===== config.mk =====
export PLATFORM = asap7
export DESIGN_NAME = pwm_multichannel
export DESIGN_NICKNAME = d
export VERILOG_FILES = /design/src/rtl/pwm_multichannel.sv
export SDC_FILE = /design/constraint.sdc
export NUM_CORES = 1
export LEC_CHECK = 0
export BUFFER_PORTS_ARGS = -buffer_cell BUFx2_ASAP7_75t_R
export CORE_MARGIN = 1
export CORE_UTILIZATION = 45
export CORNER = BC
export CTS_BUF_LIST = BUFx8_ASAP7_75t_R
export CTS_CLUSTER_DIAMETER = 15
export DETAILED_ROUTE_END_ITERATION = 16
export PLACE_DENSITY = 0.66
export SLEW_MARGIN = 20
export SYNTH_ARGS = -nofsm -noshare
export SYNTH_HDL_FRONTEND = slang
export SYNTH_SLANG_ARGS = --single-unit

===== constraint.sdc =====
# times in ps, capacitances in fF
create_clock -name i_clk -period 250 [get_ports i_clk]
set_input_delay 37.5 -clock i_clk [delete_from_list [all_inputs] [get_ports i_clk]]
set_output_delay 37.5 -clock i_clk [all_outputs]
set_load 0.5 [all_outputs]

===== src/rtl/pwm_multichannel.sv =====
// Multi-channel PWM back end: one shared period counter, per-channel comparators,
// double-buffered top/compare, complementary outputs with optional dead-time.
module pwm_multichannel #(
    parameter int unsigned CHANNELS       = 2,
    parameter int unsigned WIDTH          = 9,
    parameter int unsigned DEADTIME       = 0,
    parameter int unsigned CENTER_ALIGNED = 0
) (
    input  logic                      i_clk,
    input  logic                      i_rst_n,
    input  logic [WIDTH-1:0]          i_top,
    input  logic                      i_top_valid,
    input  logic [CHANNELS*WIDTH-1:0] i_compare,
    input  logic [CHANNELS-1:0]       i_compare_valid,
    output logic [CHANNELS-1:0]       o_pwm,
    output logic [CHANNELS-1:0]       o_pwm_n,
    output logic                      o_cycle_end,
    output logic [WIDTH-1:0]          o_counter
);

    typedef enum logic {DIR_UP, DIR_DOWN} dir_t;

    dir_t                dir, dir_nxt;
    logic [WIDTH-1:0]    counter, cnt_nxt;
    logic [WIDTH-1:0]    top_active, top_shadow, top_nxt;
    logic                cycle_end, cycle_end_nxt;
    logic [CHANNELS-1:0] raw;

    // cycle_end is registered, so it is derived from the next counter/top state
    always_comb begin
        top_nxt = top_active;
        cnt_nxt = counter;
        dir_nxt = dir;
        if (cycle_end)
            top_nxt = i_top_valid ? i_top : top_shadow;
        if (CENTER_ALIGNED == 0) begin
            dir_nxt = DIR_UP;
            cnt_nxt = cycle_end ? '0 : counter + WIDTH'(1);
        end else if (cycle_end) begin
            cnt_nxt = '0;
            dir_nxt = DIR_UP;
        end else if (dir == DIR_UP) begin
            cnt_nxt = counter + WIDTH'(1);
            dir_nxt = (cnt_nxt == top_active) ? DIR_DOWN : DIR_UP;
        end else begin
            cnt_nxt = counter - WIDTH'(1);
            dir_nxt = DIR_DOWN;
        end
        if (CENTER_ALIGNED == 0)
            cycle_end_nxt = (cnt_nxt == top_nxt);
        else
            cycle_end_nxt = ((cnt_nxt == WIDTH'(1)) && (dir_nxt == DIR_DOWN)) || (top_nxt == '0);
    end

    always_ff @(posedge i_clk) begin
        if (!i_rst_n) begin
            counter    <= '0;
            dir        <= DIR_UP;
            top_active <= '1;
            top_shadow <= '1;
            cycle_end  <= 1'b0;
        end else begin
            counter    <= cnt_nxt;
            dir        <= dir_nxt;
            top_active <= top_nxt;
            cycle_end  <= cycle_end_nxt;
            if (i_top_valid)
                top_shadow <= i_top;
        end
    end

    assign o_counter   = counter;
    assign o_cycle_end = cycle_end;

    for (genvar k = 0; k < CHANNELS; k++) begin : g_ch
        logic [WIDTH-1:0] wr_val, cmp_active, cmp_shadow;
        logic             pwm_q, pwm_n_q;

        assign wr_val = i_compare[k*WIDTH +: WIDTH];

        always_ff @(posedge i_clk) begin
            if (!i_rst_n) begin
                cmp_active <= '0;
                cmp_shadow <= '0;
            end else begin
                if (i_compare_valid[k])
                    cmp_shadow <= wr_val;
                if (cycle_end)
                    cmp_active <= i_compare_valid[k] ? wr_val : cmp_shadow;
            end
        end

        assign raw[k]     = (counter < cmp_active);
        assign o_pwm[k]   = pwm_q;
        assign o_pwm_n[k] = pwm_n_q;

        if (DEADTIME == 0) begin : g_nodt
            always_ff @(posedge i_clk) begin
                if (!i_rst_n) begin
                    pwm_q   <= 1'b0;
                    pwm_n_q <= 1'b0;
                end else begin
                    pwm_q   <= raw[k];
                    pwm_n_q <= ~raw[k];
                end
            end
        end else begin : g_dt
            localparam int unsigned DT_W = (DEADTIME < 2) ? 1 : $clog2(DEADTIME);
            logic [DT_W-1:0] dt_cnt;
            logic            raw_q;

            // Loading DEADTIME-1 on the change cycle gives a raw->assert latency of 1+DEADTIME
            always_ff @(posedge i_clk) begin
                if (!i_rst_n) begin
                    dt_cnt  <= '0;
                    raw_q   <= 1'b0;
                    pwm_q   <= 1'b0;
                    pwm_n_q <= 1'b0;
                end else if (raw[k] != raw_q) begin
                    raw_q   <= raw[k];
                    dt_cnt  <= DT_W'(DEADTIME - 1);
                    pwm_q   <= 1'b0;
                    pwm_n_q <= 1'b0;
                end else if (dt_cnt != '0) begin
                    dt_cnt  <= dt_cnt - DT_W'(1);
                    pwm_q   <= 1'b0;
                    pwm_n_q <= 1'b0;
                end else begin
                    pwm_q   <= raw_q;
                    pwm_n_q <= ~raw_q;
                end
            end
        end
    end

endmodule


# Yosys cells after proc, flatten, opt, wreduce, memory -nomap -nowiden
# Index checks and enable logic that the tools add are counted.
# W data, S select, Z words.
# word_totals
regBits	68
input_bits	32
out_inout_bits	14
elab_cells	23
# classes
n_addsub	1
magnitude_cmp	2
eq_ne	1
n_mux	5
n_bitwise	2
# op_table
cell	count
$mux W9	5
$lt A9 B9 Y1	2
$add A9 B1 Y9 const B	1
$eq A9 B9 Y1	1
$not A1 Y1	2

# Depth between registers and ports, before layout
# Gate-level depths: netlist of the first run.
# depth
depth_word	3
ltp_mapped	8
ltp_nobuf	6

# Least setup slack after synthesis of the first run
# Ideal clock, no wire load.
# synth_path
path_type	register -> register
startpoint	register counter[4] (netlist: o_counter[4])
endpoint	register cycle_end (netlist: o_cycle_end)
setup_time_ps	15.4
arrival_time_ps	197.9
required_ps	234.6
path_slack_ps	36.7
stages_incl_launch_ff	7
n_path_buf	0
period_less_slack_ps	213.3
cell_sequence	DFFHQNx1 OR5x1 OR3x2 NAND2x1 XNOR2x1 AO31x2 AND5x2
# synth_between
elab_chain_cells	3
# synth_rtl
element	line_no	source
start, declared	24	logic [WIDTH-1:0] counter, cnt_nxt;
start signal, assigned	63	counter <= cnt_nxt;
$add A9 B1 Y9	38	cnt_nxt = cycle_end ? '0 : counter + WIDTH'(1);
$mux W9	38	
$eq A9 B9 Y1	50	cycle_end_nxt = (cnt_nxt == top_nxt);
end signal, assigned	66	cycle_end <= cycle_end_nxt;
end, declared	26	logic cycle_end, cycle_end_nxt;
# No other way between the ends.
# A chain may end at the register's enable or synchronous reset.

# Final worst setup path of the first run
# layout_path
startpoint	register counter[0] (netlist: o_counter[0])
endpoint	register cycle_end (netlist: o_cycle_end)
# Same word-level chain as after synthesis.

==> results of run 1 <==
==> final cells by class <==
| type | count | area, um2 |
|---|---|---|
| tap | 76 | 2.22 |
| multi-input combinational | 246 | 25.7 |
| clock buffer | 10 | 1.75 |
| clock inverter | 6 | 0.467 |
| sequential | 68 | 19.8 |
| inverter | 31 | 1.39 |
| fill | 581 | 51.8 |
| timing repair buffer | 50 | 3.78 |
==> placed cells by master, fill, tap and decap left out, drive strengths merged, types with 2 or more instances in the layout <==
master  Yosys  layout
DFFHQN     68      68
BUF        31      60
NAND2      47      47
INV        31      37
OA211      33      33
AND2       32      32
AO21       30      30
NOR2       23      23
AND3       12      12
OR2         8       8
OA21        8       8
XNOR2       7       7
OR4         5       5
OAI21       4       4
AO31        4       4
MAJ         4       4
OR3         4       4
AO22        3       3
AO32        3       3
OAI22       3       3
AND4        2       2
XOR2        2       2
NOR3        2       2
AO221       2       2
==> power by group <==
group | switching, mW | leakage, nW | internal, mW
registers | 0.00642 | 10.5 | 0.423
clock network | 0.165 | 1.85 | 0.193
logic | 0.0354 | 23.4 | 0.0375
==> worst paths after layout <==
| path | end | slack [ps] | depth (start not counted) |
|---|---|---|---|
| max | o_cycle_end$_SDFF_PN0_ | 29 | 6 |
| min | top_active[4]$_SDFF_PN1_ | 22 | 2 |
| max reg2reg | o_cycle_end$_SDFF_PN0_ | 29 | 6 |
| min reg2reg | top_active[8]$_SDFF_PN1_ | 44 | 2 |
==> sequential cells by signal, indices dropped and copies added, names as in the netlist <==
name / count
top_active: 9
top_shadow: 9
o_counter: 9
g_ch.pwm_q: 2
g_ch.cmp_shadow: 18
g_ch.pwm_n_q: 2
o_cycle_end: 1
g_ch.cmp_active: 18
==> cells by family (layout without fill, tap and decap cells) <==
kind of cell | count (synthesis) | in the layout | share of synthesized area
xor+xnor | 9 | 9 | 0.0299
buf+inv | 62 | 97 | 0.0761
fa+ha+maj | 4 | 4 | 0.0107
flops | 68 | 68 | 0.403
compound gates | 95 | 95 | 0.224
simple gates | 138 | 138 | 0.257
==> metal layers <==
metal	track usage	routed length, um
M4	0.0215	51
M2	0.146	334
M5	0.0347	43
M6	0	0
M7	0	0
M3	0.131	370
==> critical path, cell delays in order, from the launching register on <==
cell	delay, ps
DFFHQNx1	51
OR4x1	55
NOR2x1	18
XNOR2x2	25
AO32x1	17
AO221x1	22
AND5x2	23
==> flow_results.org, run 1 <==
** Worst setup path
- Required @ worst endpoint :: between 200 and 300 ps
- STA classifies the critical path startpoint as a register.
- Setup crit end kind :: register
- Data arrives at the worst endpoint at between 200 and 300 ps.
- FF-to-FF Start :: o_counter[0]$_SDFF_PN0_
- In this run the worst setup path begins at o_counter[0]$_SDFF_PN0_.
- In this run the worst path has a maximum fanout of 9.
- The critical path in this run is classified as register to register.

** Global route
- First-pass GRT wire length :: 1330 um
- GR Overflow Total :: 0
- Entering global routing, the biggest net connects 32 pins.
- The number of global-route vias before repair was slightly above 3000.
- GRT Total Usage :: 0.0676

** Synth
- The number of nets in the synthesized netlist is between 400 and 500.
- In this run, distinct cell masters in the synthesized netlist total 37.
- The share of synthesized area in the top cell type comes to 0.403.
- Among all flip-flop cells after synthesis, the most frequent one is DFFHQNx1.
- Mapped Avg Cell Area :: between 0.1 and 0.15 um2
- Top post-synthesis cells by count :: DFFHQNx1 (68), NAND2x1 (47), OA211x2 (33), AND2x2 (32), AO21x1 (30)
- Ranking of synthesized cells by area :: DFFHQNx1 (40%), NAND2x1 (8.4%), OA211x2 (7.8%)
- Share of synthesized registers carrying an async set or reset :: 0
- The cell count after synthesis came out at ~380.
- Post-synthesis cell type with the largest combined area :: DFFHQNx1
- Yosys warning count :: 1
- Register bit count reported by yosys :: around 70
- The mapped netlist covers between 40 and 50 um2.
- Share of synthesized area occupied by flip-flops and latches :: 0.403
- By instance count, the leading cell after synthesis is DFFHQNx1.

** Run status
- The run finished with clean final reports.

** Floorplanning
- Measured along the x axis, the die boundary spans 12.5 um.
- Core outline area :: between 100 and 150 um2
- Initial standard-cell utilization of the core :: 0.460
- Site row count :: 38
- Die area :: 155 um2
- The floorplan step set the die height to 12.5 um.
- For this design the top-level I/O count stands at between 40 and 50.

** Power
- Total power per unit cell area :: ~16000 nW/um2
- Power consumption :: between 0.8 and 0.9 mW
- Max VDD drop :: 4.71 mV
- Static leakage :: ~36 nW

** Run
- The tool flagged a number of max-cap violations equal to 0.

** CTS
- Counting along the longest clock path gives a buffer depth of 2.
- In this run, post-CTS hold repair placed 0 buffers.
- CTS saw slightly below 70 sinks.
- H-tree lvl count :: 3
- Post-CTS setup buffer count :: 0
- PostCTS Resize Cnt :: 0
- Clock latency on the worst-skew pair, taken at its later pin, is 41 ps.
- TritonCTS built the clock tree.
- After clock tree synthesis, the clock-pin slew on the worst setup and hold paths is around 13 ps.
- Root buf cell :: BUFx8
- The number of clock buffers added by TritonCTS is 9.

** Route
- Once detail routing completed, the nets flagged for antenna violations numbered 0.
- Dividing the detail-routed wire length by the instance count gives between 1.5 and 2 um.
- In the routed layout, each cell is associated on average with a via count of around 6.5.
- The detailed router finished its first iteration with 92 violations.
- The routed design has between 700 and 800 um of wire.
- For this run, design rule violations remaining after detail routing come to 0.
- Initial DRT Pass Iterations :: 4
- Across all layers, the routed design uses around 3200 vias.

** Layout
- 0 antenna diodes ended up in the layout.
- The net count of the finished layout is approximately 440.
- Proportion of layout cells with a drive suffix above 1 :: 0.411
- Final non-filler cell area :: ~55 um2
- Area growth syn-to-layout :: 11.9%
- The finished layout holds 487 standard cells, fillers aside.
- Measured on the finished design, the core utilization comes to 0.515.

** Timing
- Across the routed clock network, the largest skew measured is 2.72 ps.
- Highest achievable clock rate :: between 4000 and 5000 MHz
- Share of the clock period used by the worst path :: 0.884
- Final total negative setup slack :: 0 ps
- Clock period minus worst slack :: about 220 ps
- Final-report hold violation count :: 0
- At the pin with the least slew margin, the transition time is approximately 66 ps.
- The tightest hold path in the finished design has a slack of roughly 22 ps.
- Finish-stage setup viols :: 0
- The count of final max-slew check failures is 0.
- Setup repair after global routing missed its margin :: false
- After layout, the worst setup slack is roughly 29 ps.
- Max-Slew Margin vs Limit :: 0.795

** Placement
- IO buf count :: 45
- In this run, placement finished with an instance count of 471.
- DPL Wire Length :: 578 um
- Worst slack at placement :: roughly 26 ps
- Instance area after placement :: approximately 53 um2
- Routability-driven placement finished with a final weighted congestion of between 0.5 and 0.6.

** Worst hold path
- Worst hold path type :: input port to register
- The worst hold path begins at i_rst_n.
(Power assumes the default switching activity.)
==> run 2, diff against run 1 <==
--- a/config.mk
+++ b/config.mk
@@ -6,6 +6,7 @@
 export NUM_CORES = 1
 export LEC_CHECK = 0
 export BUFFER_PORTS_ARGS = -buffer_cell BUFx2_ASAP7_75t_R
+export CAP_MARGIN = 25
 export CORE_MARGIN = 1
 export CORE_UTILIZATION = 45
 export CORNER = BC
==> constraint.sdc (replaced) <==
# times in ps, capacitances in fF
create_clock -name i_clk -period 250 [get_ports i_clk]
set_input_delay 12.5 -clock i_clk [delete_from_list [all_inputs] [get_ports i_clk]]
set_output_delay 12.5 -clock i_clk [all_outputs]
set_load 0.5 [all_outputs]
==> flow_results.org, run 2 (synthesis results as in run 1) <==
** Timing
- The worst hold margin came to 0.986 ps (was 22.3 ps).
- Final Slew Violations :: 0 (unchanged)
- The setup skew after layout came to 2.20 ps (was 2.72 ps).
- The final count of negative-setup-slack endpoints was 0 (unchanged).
- Clock period minus worst slack :: 223 ps (was 221 ps)
- Worst-margin pin slew :: 72.4 ps (was 65.7 ps)
- The total negative slack for setup checks is 0 ps (unchanged).
- Setup repair after global routing missed its margin :: false (unchanged)
- The maximum operating frequency came to 4480 MHz (was 4530 MHz).
- The share of the clock period used by the worst path was 0.893 (was 0.884).
- Final-report hold violation count :: 0 (unchanged)
- Max-Slew Margin vs Limit :: 0.774 (was 0.795)

** CTS
- The number of CTS-inserted buffers was 9 (unchanged).
- The clock edge transition at the registers on the reported setup and hold paths came to 12 ps (was 13 ps).
- # clock sinks :: 68 (unchanged)
- H-tree lvl count :: 3 (unchanged)
- The TritonCTS clock tree was done (unchanged).
- The insertion delay of the later-clocked pin in the worst-skew pair is 41 ps (about the same).
- Root buf cell :: BUFx8 (unchanged)
- Clock Path Buffers :: 2 (unchanged)

** Run status
- Result of the run :: finished, final reports clean (unchanged)

** Global route
- Pin count of the biggest net entering global routing :: 35 (was 32)
- GRT Total Usage :: 0.0688 (was 0.0676)
- First-pass GRT wire length :: 1370 um (was 1330 um)
- The number of global-route vias before repair came to 3183 (was 3096).
- GR Overflow Total :: 0 (unchanged)

** Worst setup path
- Worst Path Class, Setup :: register to register (unchanged)
- The critical-path maximum fanout came to 9 (unchanged).
- Required @ worst endpoint :: 282 ps (about the same)
- Critical Path Start Type :: register (unchanged)
- Data arrival at the endpoint of the critical path :: 255 ps (was 253 ps)
- Setup crit end kind :: register (unchanged)

** Route
- Via count of the routed design :: 3277 (was 3187)
- DRT Wirelength :: 808 um (was 799 um)
- The average wire length per cell after detail routing was 1.58 um (was 1.64 um).
- Initial DRT Pass Iterations :: 4 (unchanged)
- The ratio of routed vias to standard cells was 6.41 (was 6.54).
- DRC viols :: 0 (unchanged)
- Initial DRC Count :: 64 (was 92)
- Count of antenna-violating nets left after detailed routing :: 0 (unchanged)

** Layout
- The most frequent standard cell in the layout excluding fill and tap cells is BUFx2 (was DFFHQNx1).
- Most frequent cells in the layout :: BUFx2 (70), DFFHQNx1 (68), NAND2x1 (47) (was DFFHQNx1 (68), NAND2x1 (47), BUFx2 (45))
- The summed area of non-filler cells in the final layout is 56.6 um2 (was 55.1 um2).
- Filler Cells Inserted :: 572 (was 581)
- Largest regs :: g_ch.cmp_active x18, g_ch.cmp_shadow x18 (unchanged)
- Area growth syn-to-layout :: 15.0% (was 11.9%)
- The sequential standard cell area is 19.8 um2 (unchanged).
- Diode count :: 0 (unchanged)
- The net count of the finished layout is 462 (was 438).
- Area occupied by multi-input gates :: 25.7 um2 (unchanged)
- The proportion of layout cells with a drive suffix above 1 was 0.444 (was 0.411).

** Floorplanning
- The number of standard-cell rows in the floorplan came to 38 (unchanged).
- The die width came to 12.5 um (unchanged).
- The I/O pin count was 46 (unchanged).
- The area inside the core boundary came to 107 um2 (unchanged).
- The die area was 155 um2 (unchanged).
- The y dimension of the die was 12.5 um (unchanged).
- The initial cell density of the core was 0.460 (unchanged).

** Power
- Static leakage :: 36.5 nW (was 35.8 nW)
- The total power per unit cell area was 15000 nW/um2 (was 15600 nW/um2).
- Max VDD drop :: 6.30 mV (was 4.71 mV)

** Placement
- Instance area after placement :: 52.7 um2 (was 52.9 um2)
- The routability-driven placement congestion ratio was 0.555 (was 0.557).
- IO buf count :: 45 (unchanged)
- The estimated wirelength of the detail-placed design was 590 um (was 578 um).

** Run
- The number of maximum-capacitance constraint violations is 0 (unchanged).

** Worst hold path
- Worst hold path type :: input port to register (unchanged)
==> run 2: layout make-up <==
class / count / share of cell area
multi-input cells: 246 / 0.453
flip-flops and latches: 68 / 0.350
repair buffers: 74 / 0.0963
well taps: 76 / 0.0391
clock buffers: 9 / 0.0278
inverters: 31 / 0.0245
clock inverters: 7 / 0.00901
==> run 2: per-stage QoR <==
step	util	setup slack [ps]	total power [mW]	instances
final	0.530	26.8	0.852	511
after global routing	0.530	19.6	0.878	511
after CTS	0.530	28.1	0.858	511
after detailed placement	0.493	25.2	0.514	470
after global placement	0.493	29.7	0.514	470
after floorplan	-	36.7	0.499	376
==> run 2: what timing repair did <==
item / 4_1_cts / 5_1_grt
hold buffers: 25 / 0
endpoints found under the hold margin: 29 / 0
setup endpoints to repair: 0 / 0
setup buffers: 0 / 0
gates resized for setup: 0 / 0
==> run 2: layer usage <==
layer	routed length, um	track usage	vias up
M7	0	0	-
M6	0	0	0
M5	36	0.0309	0
M4	55	0.0259	40
M3	386	0.132	127
M2	329	0.150	1741
M1	-	-	1369
==> run 2: power breakdown <==
part / switching [mW] / internal (mW) / leakage [nW] / total [mW]
sequential: 0.00656 / 0.423 / 10.5 / 0.429
combinational: 0.0370 / 0.0437 / 24.3 / 0.0807
clock: 0.167 / 0.176 / 1.71 / 0.342
total: 0.210 / 0.642 / 36.5 / 0.852
==> run 2: path summary, 6_finish.rpt <==
kind / from / cells after the start / slack (ps) / to
setup / recovery: o_counter[0]$_SDFF_PN0_ / 6 / 27 / o_cycle_end$_SDFF_PN0_
hold / removal: i_top[2] / 3 / 1 / top_shadow[2]$_SDFF_PN1_
setup reg to reg: o_counter[0]$_SDFF_PN0_ / 6 / 27 / o_cycle_end$_SDFF_PN0_
hold reg to reg: top_active[8]$_SDFF_PN1_ / 2 / 45 / top_active[8]$_SDFF_PN1_
==> run 2: critical path: stages (launching register included) <==
cell      delay (ps)
DFFHQNx1          51
OR4x1             55
NOR2x1            19
XNOR2x2           25
AO32x1            17
AO221x1           23
AND5x2            24
==> run 3, diff against run 2 <==
--- a/config.mk
+++ b/config.mk
@@ -5,7 +5,7 @@
 export SDC_FILE = /design/constraint.sdc
 export NUM_CORES = 1
 export LEC_CHECK = 0
-export BUFFER_PORTS_ARGS = -buffer_cell BUFx2_ASAP7_75t_R
+export BUFFER_PORTS_ARGS = -buffer_cell BUFx4_ASAP7_75t_R
 export CAP_MARGIN = 25
 export CORE_MARGIN = 1
 export CORE_UTILIZATION = 45
@@ -14,6 +14,7 @@
 export CTS_CLUSTER_DIAMETER = 15
 export DETAILED_ROUTE_END_ITERATION = 16
 export PLACE_DENSITY = 0.66
+export RECOVER_POWER = 25
 export SLEW_MARGIN = 20
 export SYNTH_ARGS = -nofsm -noshare
 export SYNTH_HDL_FRONTEND = slang
==> flow_results.org, run 3 (synthesis results as in run 1) <==
** Route
- Average wire length per cell after detail routing :: 1.62 um (was 1.58 um)
- The total number of vias is 3173 (was 3277).
- The routed wire length came to 784 um (was 808 um).
- The ratio of routed vias to standard cells came to 6.56 (was 6.41).
- Initial DRT Pass Iterations :: 2 (was 4)
- The final routed DRC violation total is 0 (unchanged).
- The initial DRC count was 90 (was 64).
- The count of antenna-violating nets left after detailed routing came to 0 (unchanged).

** Worst setup path
- Chain of cells forming the critical path :: OR4x1, NOR2x1, XNOR2x2, AO32x1, AO221x1, AND5x2 (unchanged)
- The nature of the critical path startpoint is a register (unchanged).
- R2R cell count :: 6 (unchanged)
- FF-to-FF Start :: o_counter[0]$_SDFF_PN0_ (unchanged)
- The critical-path cell with the highest stage delay is OR4x1 (unchanged).
- The kind of end point of the critical path is a register (unchanged).
- Endpoint of the most critical register-to-register path :: o_cycle_end$_SDFF_PN0_ (unchanged)
- Required @ worst endpoint :: 283 ps (was 282 ps)
- Largest fanout on the critical path :: 9 (unchanged)
- Data arrival at the endpoint of the critical path :: 253 ps (was 255 ps)
- The worst setup path category was register to register (unchanged).
- Largest stage delay on the critical path :: 55 ps (about the same)
- The worst-case register-to-register setup slack was 30 ps (was 27 ps).

** Worst hold path
- The cell depth of the worst min-delay path came to 3 (unchanged).
- The classification of the worst-slack hold path is input port to register (unchanged).
- The launch instance of the worst min-delay path is i_compare[0] (was i_top[2]).
- The end point of the worst hold path was g_ch[0].cmp_shadow[0]$_SDFF_PN0_ (was top_shadow[2]$_SDFF_PN1_).

** Power
- The static leakage is 36.8 nW (was 36.5 nW).
- Max VDD drop :: 5.69 mV (was 6.30 mV)
- The total power per unit cell area came to 15100 nW/um2 (was 15000 nW/um2).

** Timing
- Max-Slew Margin vs Limit :: 0.664 (was 0.774)
- Highest achievable clock rate :: 4550 MHz (was 4480 MHz)
- The total negative slack for setup checks came to 0 ps (unchanged).
- Clock period minus worst slack :: 220 ps (was 223 ps)
- Clock skew :: 2.89 ps (was 2.20 ps)
- Worst-margin pin slew :: 108 ps (was 72.4 ps)
- Finish-stage setup viols :: 0 (unchanged)
- The count of final max-slew check failures came to 0 (unchanged).
- Setup repair after global routing missed its margin :: false (unchanged)
- The number of hold-slack violations in the final timing report came to 0 (unchanged).
- The share of the clock period used by the worst path came to 0.880 (was 0.893).

** Placement
- DPL Wire Length :: 582 um (was 590 um)
- The count of input and output buffers was 45 (unchanged).
- The routability-driven placement congestion ratio was 0.548 (was 0.555).
- The cell count after placement came to 468 (was 470).

** Global route
- GRT Total Usage :: 0.0678 (was 0.0688)
- The maximum number of pins on one net before global-route repair was 55 (was 35).
- The number of global-route vias before repair came to 3112 (was 3183).
- The first-pass GRT wire length was 1340 um (was 1370 um).
- GR Overflow Total :: 0 (unchanged)

** CTS
- Number of hold-repair buffers added at the cts stage :: 0 (was 25)
- CTS tree :: done (unchanged)
- Post-CTS setup buffer count :: 0 (unchanged)
- The clock tree root buffer cell was BUFx8 (unchanged).
- # clock sinks :: 68 (unchanged)
- The clock edge transition at the registers on the reported setup and hold paths was 12 ps (about the same).
- Clock Path Buffers :: 2 (unchanged)
- The insertion delay of the later-clocked pin in the worst-skew pair is 41 ps (about the same).
- The number of instances resized during post-cts repair came to 0 (unchanged).
- The H-tree level count was 3 (unchanged).
- The number of CTS-inserted buffers came to 9 (unchanged).

** Layout
- Area growth syn-to-layout :: 13.7% (was 15.0%)
- Non-filler cells in the finished layout :: 484 (was 511)
- Proportion of layout cells with a drive suffix above 1 :: 0.407 (was 0.444)
- The most frequent standard cell in the layout excluding fill and tap cells is DFFHQNx1 (was BUFx2).
- The net count of the finished layout is 435 (was 462).
- Most frequent cells in the layout :: DFFHQNx1 (68), NAND2x1 (47), BUFx4 (44) (was BUFx2 (70), DFFHQNx1 (68), NAND2x1 (47))
- The antenna diode instance count came to 0 (unchanged).
- Largest regs :: g_ch.cmp_active x18, g_ch.cmp_shadow x18 (unchanged)

** Floorplanning
- The initial cell density of the core was 0.460 (unchanged).
- The area inside the core boundary came to 107 um2 (unchanged).
- The I/O pin count came to 46 (unchanged).
- The number of standard-cell rows in the floorplan was 38 (unchanged).
- Die outline height :: 12.5 um (unchanged)
- Die width :: 12.5 um (unchanged)
- The die area was 155 um2 (unchanged).

** Run status
- Result of the run :: finished, final reports clean (unchanged)

** Run
- The number of maximum-capacitance constraint violations is 0 (unchanged).
==> run 3: how the worst max path moves through the flow <==
stage,startpoint,slack (ps),end,cells past startpoint
after floorplan,o_counter[4]$_SDFF_PN0_,37,o_cycle_end$_SDFF_PN0_,6
after global placement,o_counter[0]$_SDFF_PN0_,30,o_cycle_end$_SDFF_PN0_,6
after detailed placement,o_counter[0]$_SDFF_PN0_,28,o_cycle_end$_SDFF_PN0_,6
after CTS,o_counter[0]$_SDFF_PN0_,32,o_cycle_end$_SDFF_PN0_,6
after global routing,o_counter[0]$_SDFF_PN0_,23,o_cycle_end$_SDFF_PN0_,6
final,o_counter[0]$_SDFF_PN0_,30,o_cycle_end$_SDFF_PN0_,6
==> run 3: area by class of cell <==
type	instances	area, um2
Fill cell	575	51.0
Inverter	31	1.39
Multi-Input combinational cell	246	25.7
Sequential cell	68	19.8
Tap cell	76	2.22
Clock inverter	7	0.510
Clock buffer	9	1.57
Timing Repair Buffer	47	4.78
==> run 3: routing by layer <==
metal  routed length [um]  vias up  global-route usage  part of all wire
M7                      0        -                   0                 0
M4                     48       46              0.0272             0.061
M6                      0        0                   0                 0
M1                      -     1315                   -                 -
M5                     37        0              0.0333             0.047
M2                    324     1692               0.146              0.41
M3                    373      120               0.128              0.48
==> run 3: per-stage QoR <==
| stage | setup slack, ps | util | total power [mW] | instance area, um2 | hold slack, ps |
|---|---|---|---|---|---|
| after floorplan | 36.7 | - | 0.499 | 49.2 | 7.80 |
| after global placement | 29.6 | 0.504 | 0.522 | 53.9 | 43.8 |
| after detailed placement | 28.1 | 0.504 | 0.522 | 53.9 | 43.9 |
| after CTS | 31.8 | 0.524 | 0.855 | 56.0 | 1.34 |
| after global routing | 23.3 | 0.523 | 0.872 | 56.0 | 0.805 |
| final | 30.0 | 0.523 | 0.847 | 56.0 | 2.29 |
==> run 3: report_power, final <==
group	internal, mW	switching, mW	leakage (nW)
logic	0.0446	0.0349	24.6
registers	0.423	0.00649	10.5
clock network	0.176	0.163	1.71
total	0.643	0.204	36.8
==> run 3: worst max-delay path, delay by kind of cell (launching register included) <==
family | cells | cell delay, ps
AND/OR/NAND/NOR | 3 | 95
flip-flops | 1 | 51
AO/OA/AOI/OAI | 2 | 40
XOR/XNOR | 1 | 24
